==> config.mk <==
export PLATFORM = asap7
export DESIGN_NAME = di_hazard_stall_unit
export DESIGN_NICKNAME = d
export VERILOG_FILES = /design/src/rtl/mips_pkg.sv /design/src/rtl/di_hazard_detect.sv /design/src/rtl/di_hazard_stall_unit.sv
export SDC_FILE = /design/constraint.sdc
export NUM_CORES = 1
export LEC_CHECK = 0
export ABC_AREA = 0
export BUFFER_PORTS_ARGS = -buffer_cell BUFx2_ASAP7_75t_R
export CAP_MARGIN = 20
export CORE_MARGIN = 1.2
export CORE_UTILIZATION = 55
export CORNER = WC
export DETAILED_ROUTE_END_ITERATION = 7
export PLACE_DENSITY = 0.89
export SLEW_MARGIN = 20
export SYNTH_ARGS = -nofsm -noshare
export SYNTH_HDL_FRONTEND = slang
export SYNTH_SLANG_ARGS = --single-unit
==> constraint.sdc <==
# times in ps, capacitances in fF
create_clock -name clk -period 1290 [get_ports clk]
set_clock_uncertainty 5 [all_clocks]
set_input_delay 258 -clock clk [delete_from_list [all_inputs] [get_ports clk]]
set_output_delay 258 -clock clk [all_outputs]
set_load 2 [all_outputs]
==> src/rtl/mips_pkg.sv <==
// Shared MIPS pipeline definitions: opcodes, stall FSM encoding and a register-match helper.
// Combinational only. No backpressure.
package mips_pkg;

    localparam logic [5:0] OP_RTYPE = 6'b000000;
    localparam logic [5:0] OP_J     = 6'b000010;
    localparam logic [5:0] OP_JAL   = 6'b000011;
    localparam logic [5:0] OP_BEQ   = 6'b000100;
    localparam logic [5:0] OP_LW    = 6'b100011;
    localparam logic [5:0] OP_SW    = 6'b101011;

    typedef enum logic {
        RUN  = 1'b0,
        HOLD = 1'b1
    } stall_state_e;

    typedef logic [1:0] need_t;

    // $0 is hard-wired, so a write to it never creates a dependency.
    function automatic logic regMatch(input logic [4:0] src, input logic srcRead,
                                      input logic [4:0] dst);
        return srcRead && (src != 5'd0) && (src == dst);
    endfunction

endpackage

==> src/rtl/di_hazard_detect.sv <==
// Decode-stage source matching; reports how many stall cycles the ID instruction needs (0..2).
// Zero latency, purely combinational. No backpressure.
module di_hazard_detect
    import mips_pkg::*;
#(
    parameter logic [5:0] BEQ_OP   = OP_BEQ,
    parameter logic [5:0] SW_OP    = OP_SW,
    parameter logic [5:0] RTYPE_OP = OP_RTYPE
) (
    input  logic [5:0] IFIDopcode,
    input  logic [4:0] IFIDrs,
    input  logic [4:0] IFIDrt,
    input  logic       IDEXregwrite,
    input  logic       IDEXmemread,
    input  logic [4:0] IDEXWriteReg,
    input  logic       EXMEregwrite,
    input  logic       EXMEmemtoreg,
    input  logic [4:0] EXMEWriteReg,
    output need_t      need
);

    logic rsRead;
    logic rtRead;
    logic isBeq;
    logic exHit;
    logic meHit;
    logic loadUse;
    logic branchAlu;
    logic branchLate;

    always_comb begin
        rsRead = !((IFIDopcode == OP_J) || (IFIDopcode == OP_JAL));
        rtRead = (IFIDopcode == RTYPE_OP) || (IFIDopcode == SW_OP) || (IFIDopcode == BEQ_OP);
        isBeq  = (IFIDopcode == BEQ_OP);

        exHit = regMatch(IFIDrs, rsRead, IDEXWriteReg) || regMatch(IFIDrt, rtRead, IDEXWriteReg);
        meHit = regMatch(IFIDrs, rsRead, EXMEWriteReg) || regMatch(IFIDrt, rtRead, EXMEWriteReg);

        loadUse    = IDEXmemread && IDEXregwrite && exHit;
        branchAlu  = isBeq && IDEXregwrite && !IDEXmemread && exHit;
        branchLate = isBeq && EXMEregwrite && EXMEmemtoreg && meHit;

        // Priority encodes the maximum of the individual needs, never their sum.
        need = 2'd0;
        if (branchAlu || branchLate) begin
            need = 2'd1;
        end
        if (loadUse) begin
            need = isBeq ? 2'd2 : 2'd1;
        end
    end

endmodule

==> src/rtl/di_hazard_stall_unit.sv <==
// Decode hazard stall unit: freezes PC and IF/ID and bubbles ID/EX for 1 or 2 cycles per hazard.
// Zero-cycle detection (Mealy outputs); the second stall of a 2-cycle hazard comes from HOLD state.
// No backpressure; the stall outputs are themselves the pipeline backpressure.
module di_hazard_stall_unit
    import mips_pkg::*;
#(
    parameter logic [5:0] BEQ_OP   = OP_BEQ,
    parameter logic [5:0] LW_OP    = OP_LW,
    parameter logic [5:0] SW_OP    = OP_SW,
    parameter logic [5:0] RTYPE_OP = OP_RTYPE,
    parameter int         CNT_W    = 16
) (
    input  logic             clk,
    input  logic             reset,
    input  logic [5:0]       IFIDopcode,
    input  logic [4:0]       IFIDrs,
    input  logic [4:0]       IFIDrt,
    input  logic             IDEXregwrite,
    input  logic             IDEXmemread,
    input  logic [4:0]       IDEXWriteReg,
    input  logic             EXMEregwrite,
    input  logic             EXMEmemtoreg,
    input  logic [4:0]       EXMEWriteReg,
    output logic             pcWrite,
    output logic             IFIDwrite,
    output logic             IDEXbubble,
    output logic [CNT_W-1:0] stallCount
);

    localparam logic [5:0] LOAD_OP = LW_OP;

    stall_state_e state;
    stall_state_e nextState;
    need_t        need;
    logic         stall;
    logic         loadOpSeen;

    di_hazard_detect #(
        .BEQ_OP   (BEQ_OP),
        .SW_OP    (SW_OP),
        .RTYPE_OP (RTYPE_OP)
    ) uDetect (
        .IFIDopcode   (IFIDopcode),
        .IFIDrs       (IFIDrs),
        .IFIDrt       (IFIDrt),
        .IDEXregwrite (IDEXregwrite),
        .IDEXmemread  (IDEXmemread),
        .IDEXWriteReg (IDEXWriteReg),
        .EXMEregwrite (EXMEregwrite),
        .EXMEmemtoreg (EXMEmemtoreg),
        .EXMEWriteReg (EXMEWriteReg),
        .need         (need)
    );

    always_ff @(posedge clk or posedge reset) begin
        if (reset) begin
            state <= RUN;
        end else begin
            state <= nextState;
        end
    end

    // HOLD is the committed second stall of a beq-after-load; inputs are ignored there.
    always_comb begin
        nextState  = RUN;
        stall      = 1'b0;
        loadOpSeen = (IFIDopcode == LOAD_OP);
        unique case (state)
            RUN: begin
                stall = (need != 2'd0);
                if (need == 2'd2) begin
                    nextState = HOLD;
                end
            end
            HOLD: begin
                stall = 1'b1;
            end
            default: begin
                nextState = RUN;
            end
        endcase
        pcWrite    = !stall;
        IFIDwrite  = !stall;
        IDEXbubble = stall;
    end

    always_ff @(posedge clk or posedge reset) begin
        if (reset) begin
            stallCount <= '0;
        end else if (stall && (stallCount != {CNT_W{1'b1}})) begin
            stallCount <= stallCount + CNT_W'(1);
        end
    end

    logic unusedOk;
    assign unusedOk = loadOpSeen;

endmodule

==> Yosys cells after proc, flatten, opt, wreduce, memory -nomap -nowiden <==
Index checks and enable logic that the tools add are counted.
{ "classes": {"n_addsub": 1, "n_eq_ne": 10, "n_mux": 6, "bitwise_logic": 1, "reduce_logical": 28} }
{ "ops": {"columns": ["cell", "count"], "rows": [
  ["$eq 5x5->1", 4],
  ["$add 16x1->16 const B", 1],
  ["$ne 16x16->1 const B", 1],
  ["$logic_and 1x1->1", 15],
  ["$eq 6x2->1 const B", 2],
  ["$reduce_bool 5->1", 2],
  ["$eq 6x3->1 const B", 1],
  ["$eq 6x6->1 const B", 1],
  ["$logic_not 6->1", 1],
  ["$logic_or 1x1->1", 6],
  ["$mux 2", 2],
  ["$logic_not 1->1", 3],
  ["$mux 1", 3],
  ["$eq 2x2->1 const B", 1],
  ["$pmux 1 s2", 1],
  ["$reduce_bool 2->1", 1],
  ["$not 1->1", 1]
]} }
{ "totals": {"ff_bits": 17} }

==> Logic depth before layout (Yosys ltp) <==
Gate-level depths: netlist (run 1).
{ "logic_depth": {"ltp_word": 13, "depth_mapped": 8, "depth_no_buf": 7} }

==> By module <==
From an unflattened synthesis (run 1), not the netlist that was laid out.
{ "unflattened": {"hier_cells": 136, "area_unflattened_um2": 19.391} }
{ "modules_own_cells": {"columns": ["mod", "instances", "cells_each", "area_per_inst_um2"], "rows": [
  ["di_hazard_stall_unit", 1, 87, 13.180],
  ["di_hazard_detect", 1, 49, 6.211]
]} }

==> Worst setup path after synthesis (run 1) <==
OpenSTA, ideal clock, no wires.
{ "synth_timing": {"kind": "input -> output", "start": "input port IFIDrt[3]", "end": "output port pcWrite", "arrival_time_ps": 585.8, "required_ps": 1027.0, "slack_ps": 441.2, "stages": 7, "path_buffers": 2, "cell_sequence": "XNOR2x2 > AND4x1 > AND5x1 > AO21x1 > AOI221x1 > BUFx6f > BUFx2"} }
{ "synth_via": {"elab_chain_cells": 11, "elab_cells_between_ends": 17} }
{ "synth_rtl": {"columns": ["item", "line_no", "source"], "rows": [
  ["start, declared", "di_hazard_stall_unit.sv:17", "input logic [4:0] IFIDrt,"],
  ["$reduce_bool 5->1", "mips_pkg.sv:22", "return srcRead && (src != 5'd0) && (src == dst);"],
  ["$logic_and 1x1->1 (2 in a row)", "mips_pkg.sv:22", null],
  ["$logic_or 1x1->1 (on tied branches)", "di_hazard_detect.sv:36, di_hazard_detect.sv:37", null],
  ["$logic_and 1x1->1 (on tied branches)", "di_hazard_detect.sv:40, di_hazard_detect.sv:41", null],
  ["$logic_or 1x1->1", "di_hazard_detect.sv:45", "if (branchAlu || branchLate) begin"],
  ["$mux 1", "di_hazard_detect.sv:45", null],
  ["$mux 2 *", "di_hazard_detect.sv:48", "if (loadUse) begin"],
  ["$reduce_bool 2->1 *", "di_hazard_stall_unit.sv:70", "stall = (need != 2'd0);"],
  ["$pmux 1 s2 *", "di_hazard_stall_unit.sv:68", "unique case (state)"],
  ["$logic_not 1->1 *", null, null],
  ["end, declared", "di_hazard_stall_unit.sv:24", "output logic pcWrite,"]
]} }
Mark *: on every way between the ends. The rest lies on a longest branch, timed or not.

==> Worst setup path in the final report (run 1) <==
{ "layout_timing": {"start": "input port IFIDrt[1]", "end": "output port pcWrite"} }
{ "layout_via": {"elab_chain_cells": 11, "elab_cells_between_ends": 17} }
{ "layout_rtl": {"columns": ["item", "line_no", "source"], "rows": [
  ["$reduce_bool 5->1", "mips_pkg.sv:22", null],
  ["$logic_and 1x1->1 (2 in a row)", "mips_pkg.sv:22", null],
  ["$logic_or 1x1->1 (on tied branches)", "di_hazard_detect.sv:36, di_hazard_detect.sv:37", null],
  ["$logic_and 1x1->1 (on tied branches)", "di_hazard_detect.sv:40, di_hazard_detect.sv:41", null],
  ["$logic_or 1x1->1", "di_hazard_detect.sv:45", null],
  ["$mux 1", "di_hazard_detect.sv:45", null],
  ["$mux 2 *", "di_hazard_detect.sv:48", null],
  ["$reduce_bool 2->1 *", "di_hazard_stall_unit.sv:70", null],
  ["$pmux 1 s2 *", "di_hazard_stall_unit.sv:68", null],
  ["$logic_not 1->1 *", "di_hazard_stall_unit.sv:82", "pcWrite = !stall;"]
]} }
Marked as above.

==> results_dict.tcl, run 1 <==
set metrics [dict create \
    numCtsBuffers 3 \
    clock_latency_ps 66 \
    pwr-share-clk_pct 33.3 \
    start_util_pct 57.1 \
    syn_area_um2 18.7 \
    routed_wl_um 365 \
    detail-route-antenna-nets 0 \
    startpoint_type "input pin" \
    synth-async-reset-ratio_pct 100 \
    placed_cells 232 \
    grt_usage_pct 6.95 \
    wl_m2_um 116 \
    tightest_slew_ps 223 \
    fin_cells 236 \
    first_iter_violations 5 \
    p_switching_uw 7.67 \
    grt_first_pass_wirelength_um 607 \
    synthCells 126 \
    final_nets 227 \
    finalSetupViolations 0 \
    status "complete, no violations" \
    route.m3.wl_um 172 \
    drc_errors 0 \
    die_area_um2 67.7 \
    highest_layer "M5" \
    hold_path.startpoint "state$_DFF_PP0_" \
    wire_per_inst_um 1.55 \
    whs_path_depth 1 \
    dpl.hpwl_um 326 \
    worstSetupStartpoint "IFIDrt[1]" \
    ys.flop_type "DFFASRHQNx1" \
    ys_seq_elements 17 \
    h-tree-depth 1 \
    rr_startpoint "stallCount[0]$_DFFE_PP0P_" \
    grt_max_degree 18 \
    clkTransAtPathRegs_ps 46 \
    crit_type "input pin to primary output" \
    post-place-ws_ps 357 \
    slew_headroom_pct 30.4 \
    p_seq_share_pct 35.4 \
    ys_types 27 \
    hold_violations 0 \
    endpoint "pcWrite" \
    cts-root-buf "BUFx2" \
    power_density_nw_per_um2 1010 \
    syn_to_final_growth_pct 30.6 \
    clockBufferDepth 2 \
    cp_max_fo 7 \
    cts_hold_buf 0 \
    power.leakage_nw 272 \
    r2r-end "stallCount[3]$_DFFE_PP0P_" \
    ys_seq_area_share_pct 34.5 \
    r2r_cells 7 \
    slew_viol_final 0 \
    p_total_uw 24.6 \
    dieHeight_um 8.23 \
    place.gp.congestion 0.500 \
    cap_violations 0 \
    fp.dieW_um 8.23 \
    io_pins 51 \
    post-route-util_pct 74.5 \
    route.m4.wl_um 62 \
    cts_setup_buffers 0 \
    ctsResizeCount 0 \
    synth_warnings 1 \
    cts_sinks 17 \
    drive_gt1_share_pct 49.5 \
    via_per_inst 5.75 \
    rows 21 \
    diodes 0 \
    critPathArrivalTime_ps 670 \
    worstPathRequired_ps 1027 \
    drt_first_pass_iters 4 \
    num_vias 1357 \
    fin_setup_tns_ps 0 \
    worst_slack_ps 357 \
    port_buffers 50 \
    vdd_drop_max_v 0.000736 \
    grt_pass1_vias 1349 \
    period_needed_ps 933 \
    final_common_cell "BUFx2" \
    overflow 0 \
    combPwrFrac_pct 31.4 \
    end_kind "primary output" \
    fin_crit_sh_pct 72.3 \
    hold_path_class "register to register" \
    rsz0062_at_grt "false" \
    cts_tree "done" \
    core_area_um2 32.8 \
    fmax_ghz 1.07 \
    final_cell_mix "BUFx2 (53), XNOR2x2 (24), INVx1 (22)" \
    swShare_pct 31.2 \
    p_int_uw 16.6 \
    avgSynthCellArea_um2 0.148 \
    ff2ff_setup_slack_ps 696 \
]
[critical path: stages]
cell	delay (ps)
BUFx2	31
XNOR2x2	46
AND4x1	46
AND5x1	62
AO21x1	36
AOI221x1	59
BUFx3	59
BUFx3	38
BUFx2	35
[power by group through the flow]
stage / registers, mW / clock network (mW) / logic [mW]
floorplan: 0.00882 / 0 / 0.00484
global placement: 0.00891 / 0 / 0.00760
detailed placement: 0.00893 / 0 / 0.00772
CTS: 0.00868 / 0.00833 / 0.00774
global route: 0.00875 / 0.00866 / 0.00811
finish: 0.00870 / 0.00817 / 0.00771
[flip-flops by register name, summed over array words and instances, names as in the netlist]
signal      count
stallCount     16
state           1
[how the worst min path moves through the flow]
stage | slack (ps) | end
floorplan | 87 | state$_DFF_PP0_
global placement | 91 | state$_DFF_PP0_
detailed placement | 93 | state$_DFF_PP0_
CTS | 92 | state$_DFF_PP0_
global route | 95 | state$_DFF_PP0_
finish | 92 | state$_DFF_PP0_
[cells by family after synthesis]
logic type      share of synthesized area, %
simple gates                            22.8
xor+xnor                                29.9
flops                                   34.5
buf+inv                                 7.56
compound gates                          5.07
other cells                            0.234
[synthesized netlist by cell type (all sizes together) (2+ instances only)]
master,count,area (um^2)
DFFASRHQN,17,6.44
AND5,3,0.350
AND4,6,0.612
NOR2,3,0.321
BUF,4,0.452
OR5,4,0.496
OR3,11,0.977
INV,22,0.962
AO32,2,0.233
OR2,3,0.292
AO21,2,0.175
OR4,9,1.04
XNOR2,34,5.60
[metal layers]
| metal | vias to the layer above | track usage [%] |
|---|---|---|
| M3 | 115 | 14.3 |
| M5 | 0 | 2.66 |
| M6 | 0 | 0 |
| M2 | 697 | 12.8 |
| M1 | 529 | - |
| M7 | - | 0 |
| M4 | 16 | 4.57 |
[layout make-up]
| cell class | instances | area, um^2 |
|---|---|---|
| clock buffer | 4 | 0.423 |
| fill | 154 | 8.34 |
| inverter | 22 | 0.962 |
| multi-input combinational | 82 | 10.8 |
| sequential | 17 | 6.44 |
| tap | 42 | 1.22 |
| tie | 17 | 0.744 |
| timing repair buffer | 52 | 3.82 |
[stage by stage]
stage | hold slack [ps] | instance area, um^2
2_1_floorplan | 86.7 | 19.4
3_3_place_gp | 90.9 | 23.8
3_5_place_dp | 92.7 | 24.0
4_1_cts | 91.6 | 24.4
5_1_grt | 95.4 | 24.4
6_report | 91.6 | 24.4
No activity file was read; power rests on OpenSTA's default activity.
==> inputs of run 2 (changes only) <==
ABC_AREA = 1   (was 0)
CORE_UTILIZATION = 49   (was 55)
PLACE_DENSITY = 0.81   (was 0.89)
clock period = 780 ps   (was 1290 ps; I/O delays follow)
==> run 2 against run 1 <==
  * Design area increased by 33%
  * Combinational power increased by 110%
  * Critical path depth unchanged
  * Sequential power increased by 63%
  * Wire length increased by 24%
  * Critical path type is now register to register
  * Critical endpoint is now stallCount[4]$_DFFE_PP0P_
  * Largest cell class unchanged
==> results_dict.tcl, run 2 <==
set metrics [dict create \
    fill_cells 262 \
    r2r-end "stallCount[4]$_DFFE_PP0P_" \
    pwr-share-clk_pct 25.6 \
    swShare_pct 38.7 \
    tightest_slew_ps 207 \
    fin_crit_sh_pct 85.3 \
    multi_input_area_um2 17.9 \
    slew_headroom_pct 35.3 \
    slowest_stage "DFFASRHQNx1" \
    h-tree-depth 1 \
    grt_first_pass_wirelength_um 781 \
    place.gp.congestion 0.521 \
    finalSetupViolations 0 \
    route.m4.wl_um 35 \
    clock_latency_ps 67 \
    syn_area_um2 26.4 \
    slew_viol_final 0 \
    fp.dieW_um 9.74 \
    p_int_uw 24.9 \
    ctsResizeCount 0 \
    hold_path_class "input pin to asynchronous set/reset pin" \
    final_cell_mix "BUFx2 (56), INVx1 (27), XOR2x2 (21)" \
    vdd_drop_max_v 0.000461 \
    crit_type "register to register" \
    io_pins 51 \
    detail-route-antenna-nets 0 \
    placed_cells 307 \
    hold_violations 0 \
    dieHeight_um 9.74 \
    dpl.hpwl_um 396 \
    end_kind "register" \
    ff_latch_area_um2 6.44 \
    ys_seq_elements 17 \
    synth_warnings 1 \
    path_buf_inv 1 \
    r2r_cells 9 \
    wire_per_inst_um 1.45 \
    final_nets 294 \
    power.leakage_nw 350 \
    core_area_um2 51.2 \
    ff2ff_setup_slack_ps 114 \
    grt_max_degree 18 \
    critPathArrivalTime_ps 703 \
    ys.flop_type "DFFASRHQNx1" \
    routed_wl_um 454 \
    wl_m2_um 171 \
    cts_sinks 17 \
    yosys.cell_count.top_type "INVx1" \
    place_area_um2 31.9 \
    fmax_ghz 1.50 \
    ys_types 26 \
    synth-async-reset-ratio_pct 100 \
    via_per_inst 5.66 \
    largest-register "stallCount" \
    startpoint_type "register" \
    ys_seq_area_share_pct 24.4 \
    p_switching_uw 15.9 \
    period_needed_ps 666 \
    synthTopCellsByArea "DFFASRHQNx1 (24%), XOR2x2 (13%), NAND2x2 (11%)" \
    cp_max_fo 15 \
    worstPathRequired_ps 817 \
    drive_gt1_share_pct 46.7 \
    cap_violations 0 \
    drc_errors 0 \
    path_cells "NOR3x2 -> NAND3x2 -> NOR3x2 -> NAND3x2 -> NOR2x2 -> AOI21x1 -> BUFx2 -> NAND2x2 -> NAND2x2" \
    syn_to_final_growth_pct 23.1 \
    drt_first_pass_iters 2 \
    clkTransAtPathRegs_ps 45 \
    top_regs "stallCount x16, state x1" \
    rr_startpoint "stallCount[1]$_DFFE_PP0P_" \
    largest_reg_flops 16 \
    cts_hold_buf 0 \
    p_total_uw 41.2 \
    rsz0062_at_grt "false" \
    fin_setup_tns_ps 0 \
    p_seq_share_pct 34.4 \
    combPwrFrac_pct 40.0 \
    critPathTopFamily "simple AND/OR/NAND/NOR gates" \
    power_density_nw_per_um2 1270 \
    fin_cells 313 \
    avgSynthCellArea_um2 0.138 \
    fin_area_um2 32.5 \
    rows 26 \
    yosysTopAreaCell "DFFASRHQNx1" \
    port_buffers 50 \
    num_vias 1772 \
    critPathMaxStageDelay_ps 128 \
    status "complete, no violations" \
    final_common_cell "BUFx2" \
    synthCells 191 \
    netlist_top_cells_count "INVx1 (27), XOR2x2 (21), NAND2x2 (20)" \
    cts_tree "done" \
    grt_usage_pct 6.08 \
    first_iter_violations 9 \
    numCtsBuffers 3 \
    diodes 0 \
    overflow 0 \
    die_area_um2 94.8 \
    clockBufferDepth 2 \
    cts-root-buf "BUFx2" \
    route.m3.wl_um 216 \
    start_util_pct 51.5 \
    netlist.area_leader.share_pct 24.4 \
    cts_setup_buffers 0 \
    grt_pass1_vias 1872 \
]
-- run 2: kinds of logic (layout without fill, tap and decap cells) --
kind of cell,count (synthesis),after routing,share of synthesized area [%]
flops,17,17,24.4
xor+xnor,28,28,17.0
simple gates,80,80,38.0
buf+inv,36,90,7.46
other cells,1,17,0.166
compound gates,29,29,12.9
-- run 2: final cells by class --
class / count / area share, %
sequential: 17 / 19.8
tie: 17 / 2.29
tap: 52 / 4.67
clock buffer: 4 / 0.898
timing repair buffer: 54 / 12.6
inverter: 32 / 4.54
multi-input combinational: 137 / 55.2
-- run 2: worst max-delay path by stage --
stage	slack, ps	start	cells after the start	to
2_1_floorplan	175	IDEXWriteReg[2]	8	pcWrite
3_3_place_gp	119	stallCount[1]$_DFFE_PP0P_	9	stallCount[5]$_DFFE_PP0P_
3_5_place_dp	116	IFIDopcode[3]	11	stallCount[4]$_DFFE_PP0P_
4_1_cts	112	stallCount[1]$_DFFE_PP0P_	9	stallCount[4]$_DFFE_PP0P_
5_1_grt	87	stallCount[1]$_DFFE_PP0P_	9	stallCount[5]$_DFFE_PP0P_
6_report	114	stallCount[1]$_DFFE_PP0P_	9	stallCount[4]$_DFFE_PP0P_
-- run 2: power by group through the flow --
| stage | clock (mW) | combinational, mW | sequential, mW |
|---|---|---|---|
| after global routing | 0.0111 | 0.0174 | 0.0143 |
| after floorplan | 0 | 0.0113 | 0.0145 |
| after CTS | 0.0106 | 0.0163 | 0.0142 |
| after detailed placement | 0 | 0.0163 | 0.0146 |
| final | 0.0106 | 0.0165 | 0.0142 |
| after global placement | 0 | 0.0162 | 0.0146 |
-- run 2: metrics by stage --
stage / setup slack [ps] / utilization, % / hold WS [ps]
floorplan: 175 / - / 94.4
global placement: 119 / 62.3 / 99.5
detailed placement: 116 / 62.3 / 97.6
CTS: 112 / 62.9 / 99.6
global route: 86.8 / 63.4 / 89.2
finish: 114 / 63.4 / 90.4
-- run 2: routing by layer --
| metal | up-vias | GRT usage [%] | share of wire (%) |
|---|---|---|---|
| M1 | 711 | - | - |
| M2 | 928 | 12.2 | 38 |
| M3 | 93 | 12.0 | 48 |
| M4 | 36 | 1.89 | 7.7 |
| M5 | 4 | 3.31 | 6.6 |
| M6 | 0 | 0.202 | 0 |
| M7 | - | 0 | 0 |
-- run 2: worst reg2reg max path: stages (launching register included) --
cell         delay [ps]
DFFASRHQNx1         128
NOR3x2               50
NAND3x2              45
NOR3x2               37
NAND3x2              31
NOR2x2               63
AOI21x1             130
BUFx2               105
NAND2x2              29
NAND2x2              18
==> inputs of run 3 (changes only) <==
CORE_UTILIZATION = 51   (was 49)
CTS_BUF_LIST = BUFx8_ASAP7_75t_R   (was unset)
PLACE_DENSITY = 0.83   (was 0.81)
SYNTH_HIERARCHICAL = 1   (was unset)
SYNTH_MINIMUM_KEEP_SIZE = 0   (was unset)
==> run 3 against run 2 <==
  * Flip-flop and latch count unchanged
  * Setup slack worse by 28 ps
  * Critical path depth up 3
  * Synthesized cell count up 15%
  * Clock power up 60%
  * Die area up 2.9%
  * Worst hold slack worse by 4.5 ps
  * Utilization up 0.79 points
  * Critical path type is now input pin to primary output
  * Critical endpoint is now IFIDwrite
  * Largest power group unchanged
==> results_dict.tcl, run 3 <==
set metrics [dict create \
    wire_per_inst_um 1.40 \
    ys.flop_type "DFFASRHQNx1" \
    diodes 0 \
    synth-async-reset-ratio_pct 100 \
    drc_errors 0 \
    ys_seq_elements 17 \
    hold_violations 0 \
    cap_violations 0 \
    p_seq_share_pct 33.2 \
    fill_cells 311 \
    cts-root-buf "BUFx8" \
    top_regs "stallCount x16, state x1" \
    p_total_uw 63.7 \
    p_int_uw 39.9 \
    crit_type "input pin to primary output" \
    grt_first_pass_wirelength_um 815 \
    period_needed_ps 694 \
    port_buffers 50 \
    worstPathRequired_ps 619 \
    synthCells 220 \
    netlist.area_leader.share_pct 22.6 \
    finalSetupViolations 0 \
    status "complete, no violations" \
    largest_reg_flops 16 \
    yosys.cell_count.top_type "NOR2x1" \
    startpoint_type "input pin" \
    overflow 0 \
    dpl.hpwl_um 432 \
    tightest_slew_ps 227 \
    core_area_um2 53.9 \
    combPwrFrac_pct 40.1 \
    syn_to_final_growth_pct 21.6 \
    final_nets 320 \
    vdd_drop_max_v 0.000826 \
    start_util_pct 52.8 \
    end_kind "primary output" \
    final_cell_mix "BUFx2 (50), INVx1 (32), NOR2x1 (32)" \
    io_pins 51 \
    slew_headroom_pct 28.9 \
    via_per_inst 5.55 \
    clkTransAtPathRegs_ps 20 \
    critPathArrivalTime_ps 533 \
    place_area_um2 34.1 \
    fin_setup_tns_ps 0 \
    drt_first_pass_iters 2 \
    rows 27 \
    numCtsBuffers 3 \
    die_area_um2 97.5 \
    ctsResizeCount 0 \
    avgSynthCellArea_um2 0.129 \
    yosysTopAreaCell "DFFASRHQNx1" \
    first_iter_violations 6 \
    swShare_pct 36.8 \
    netlist_top_cells_count "NOR2x1 (32), INVx1 (31), NAND2x1 (26)" \
    cts_hold_buf 0 \
    fmax_ghz 1.44 \
    synthTopCellsByArea "DFFASRHQNx1 (23%), NOR2x1 (9.8%), XOR2x2 (9.6%)" \
    power_density_nw_per_um2 1840 \
    synth_warnings 33 \
    ys_seq_area_share_pct 22.6 \
    pwr-share-clk_pct 26.8 \
    cts_tree "done" \
    h-tree-depth 1 \
    dieHeight_um 9.87 \
    rsz0062_at_grt "false" \
    grt_pass1_vias 1873 \
    route.m3.wl_um 223 \
    final_common_cell "BUFx2" \
    grt_max_degree 18 \
    fin_crit_sh_pct 89.0 \
    fp.dieW_um 9.87 \
    clock_latency_ps 63 \
    cp_max_fo 7 \
    clockBufferDepth 2 \
    cts_sinks 17 \
    post-route-util_pct 64.2 \
    wl_m2_um 176 \
    place.gp.congestion 0.525 \
    power.leakage_nw 359 \
    num_vias 1892 \
    hold_path_class "register to register" \
    detail-route-antenna-nets 0 \
    fin_area_um2 34.6 \
    p_switching_uw 23.4 \
    largest-register "stallCount" \
    grt_usage_pct 6.31 \
    drive_gt1_share_pct 35.9 \
    syn_area_um2 28.5 \
    routed_wl_um 479 \
    cts_setup_buffers 0 \
    slew_viol_final 0 \
    ys_types 28 \
    route.m4.wl_um 38 \
]
-- run 3: cell types whose count changed after synthesis, sizes merged, moves of 2 or more --
| cell | previous run | this run |
|---|---|---|
| AOI22 | 4 | 1 |
| NAND3 | 7 | 13 |
| NOR2 | 19 | 39 |
| AOI21 | 5 | 13 |
| NOR3 | 8 | 11 |
| AND2 | 3 | 6 |
| OA21 | 2 | 0 |
| INV | 32 | 37 |
| NAND2 | 36 | 32 |
| XNOR2 | 7 | 10 |
| OAI21 | 16 | 9 |
-- run 3: kinds of logic (layout without fill, tap and decap cells) --
family                    count (synthesis)  after routing  synth area share, %
buffers and inverters                    40             91                 7.22
other                                     1             17                0.154
AOI/OAI and AO/OA                        24             24                 9.83
xor gates and xnor gates                 30             30                 17.2
and+or+nand+nor                         108            108                 42.9
DFF                                      17             17                 22.6
-- run 3: final cells by class --
type                       count  area (um^2)  share of cell area [%]
inverter                      37         1.72                    4.97
timing repair buffer          50         3.65                    10.5
sequential                    17         6.44                    18.6
clock buffer                   3        0.525                    1.52
clock inverter                 1       0.0437                   0.126
multi-input combinational    162         19.9                    57.6
tap                           54         1.57                    4.55
tie                           17        0.744                    2.15
-- run 3: through the flow --
| step | std cells | hold WS, ps | setup slack [ps] |
|---|---|---|---|
| finish | 341 | 85.9 | 86.0 |
| global route | 341 | 91.1 | 63.6 |
| floorplan | 236 | 80.9 | 164 |
| detailed placement | 337 | 86.7 | 84.2 |
| global placement | 337 | 87.3 | 89.8 |
| CTS | 341 | 87.3 | 84.0 |
-- run 3: power by group through the flow --
stage	Clock [mW]	Combinational, mW	Sequential [mW]
floorplan	0	0.0207	0.0204
global placement	0	0.0254	0.0215
detailed placement	0	0.0257	0.0214
CTS	0.0172	0.0258	0.0211
global route	0.0180	0.0268	0.0213
finish	0.0170	0.0255	0.0211
-- run 3: worst max-delay path, stage by stage --
cell	delay (ps)
BUFx2	31
INVx2	19
NAND2x2	18
INVx2	21
NAND2x1	24
NAND3x1	30
NOR2x1	23
OAI21x1	23
AOI21x1	17
INVx1	26
AND3x1	87
BUFx2	56
-- run 3: worst paths after layout --
| check | startpoint | endpoint | slack [ps] | depth (start not counted) |
|---|---|---|---|---|
| setup / recovery | IFIDopcode[2] | IFIDwrite | 86 | 12 |
| min in group asynchronous | reset | stallCount[12]$_DFFE_PP0P_ | 148 | 2 |
| hold / removal | stallCount[15]$_DFFE_PP0P_ | stallCount[15]$_DFFE_PP0P_ | 86 | 1 |
| max in group asynchronous | reset | stallCount[5]$_DFFE_PP0P_ | 582 | 2 |
| setup reg to reg | stallCount[1]$_DFFE_PP0P_ | stallCount[9]$_DFFE_PP0P_ | 354 | 6 |
| hold reg to reg | stallCount[15]$_DFFE_PP0P_ | stallCount[15]$_DFFE_PP0P_ | 86 | 1 |
-- run 3: routing by layer --
layer	vias up	share of wire (%)	track usage, %
M1	782	-	-
M2	984	37	12.8
M3	94	47	12.4
M4	32	7.9	2.26
M5	0	8.4	3.33
M6	0	0	0
M7	-	0	0
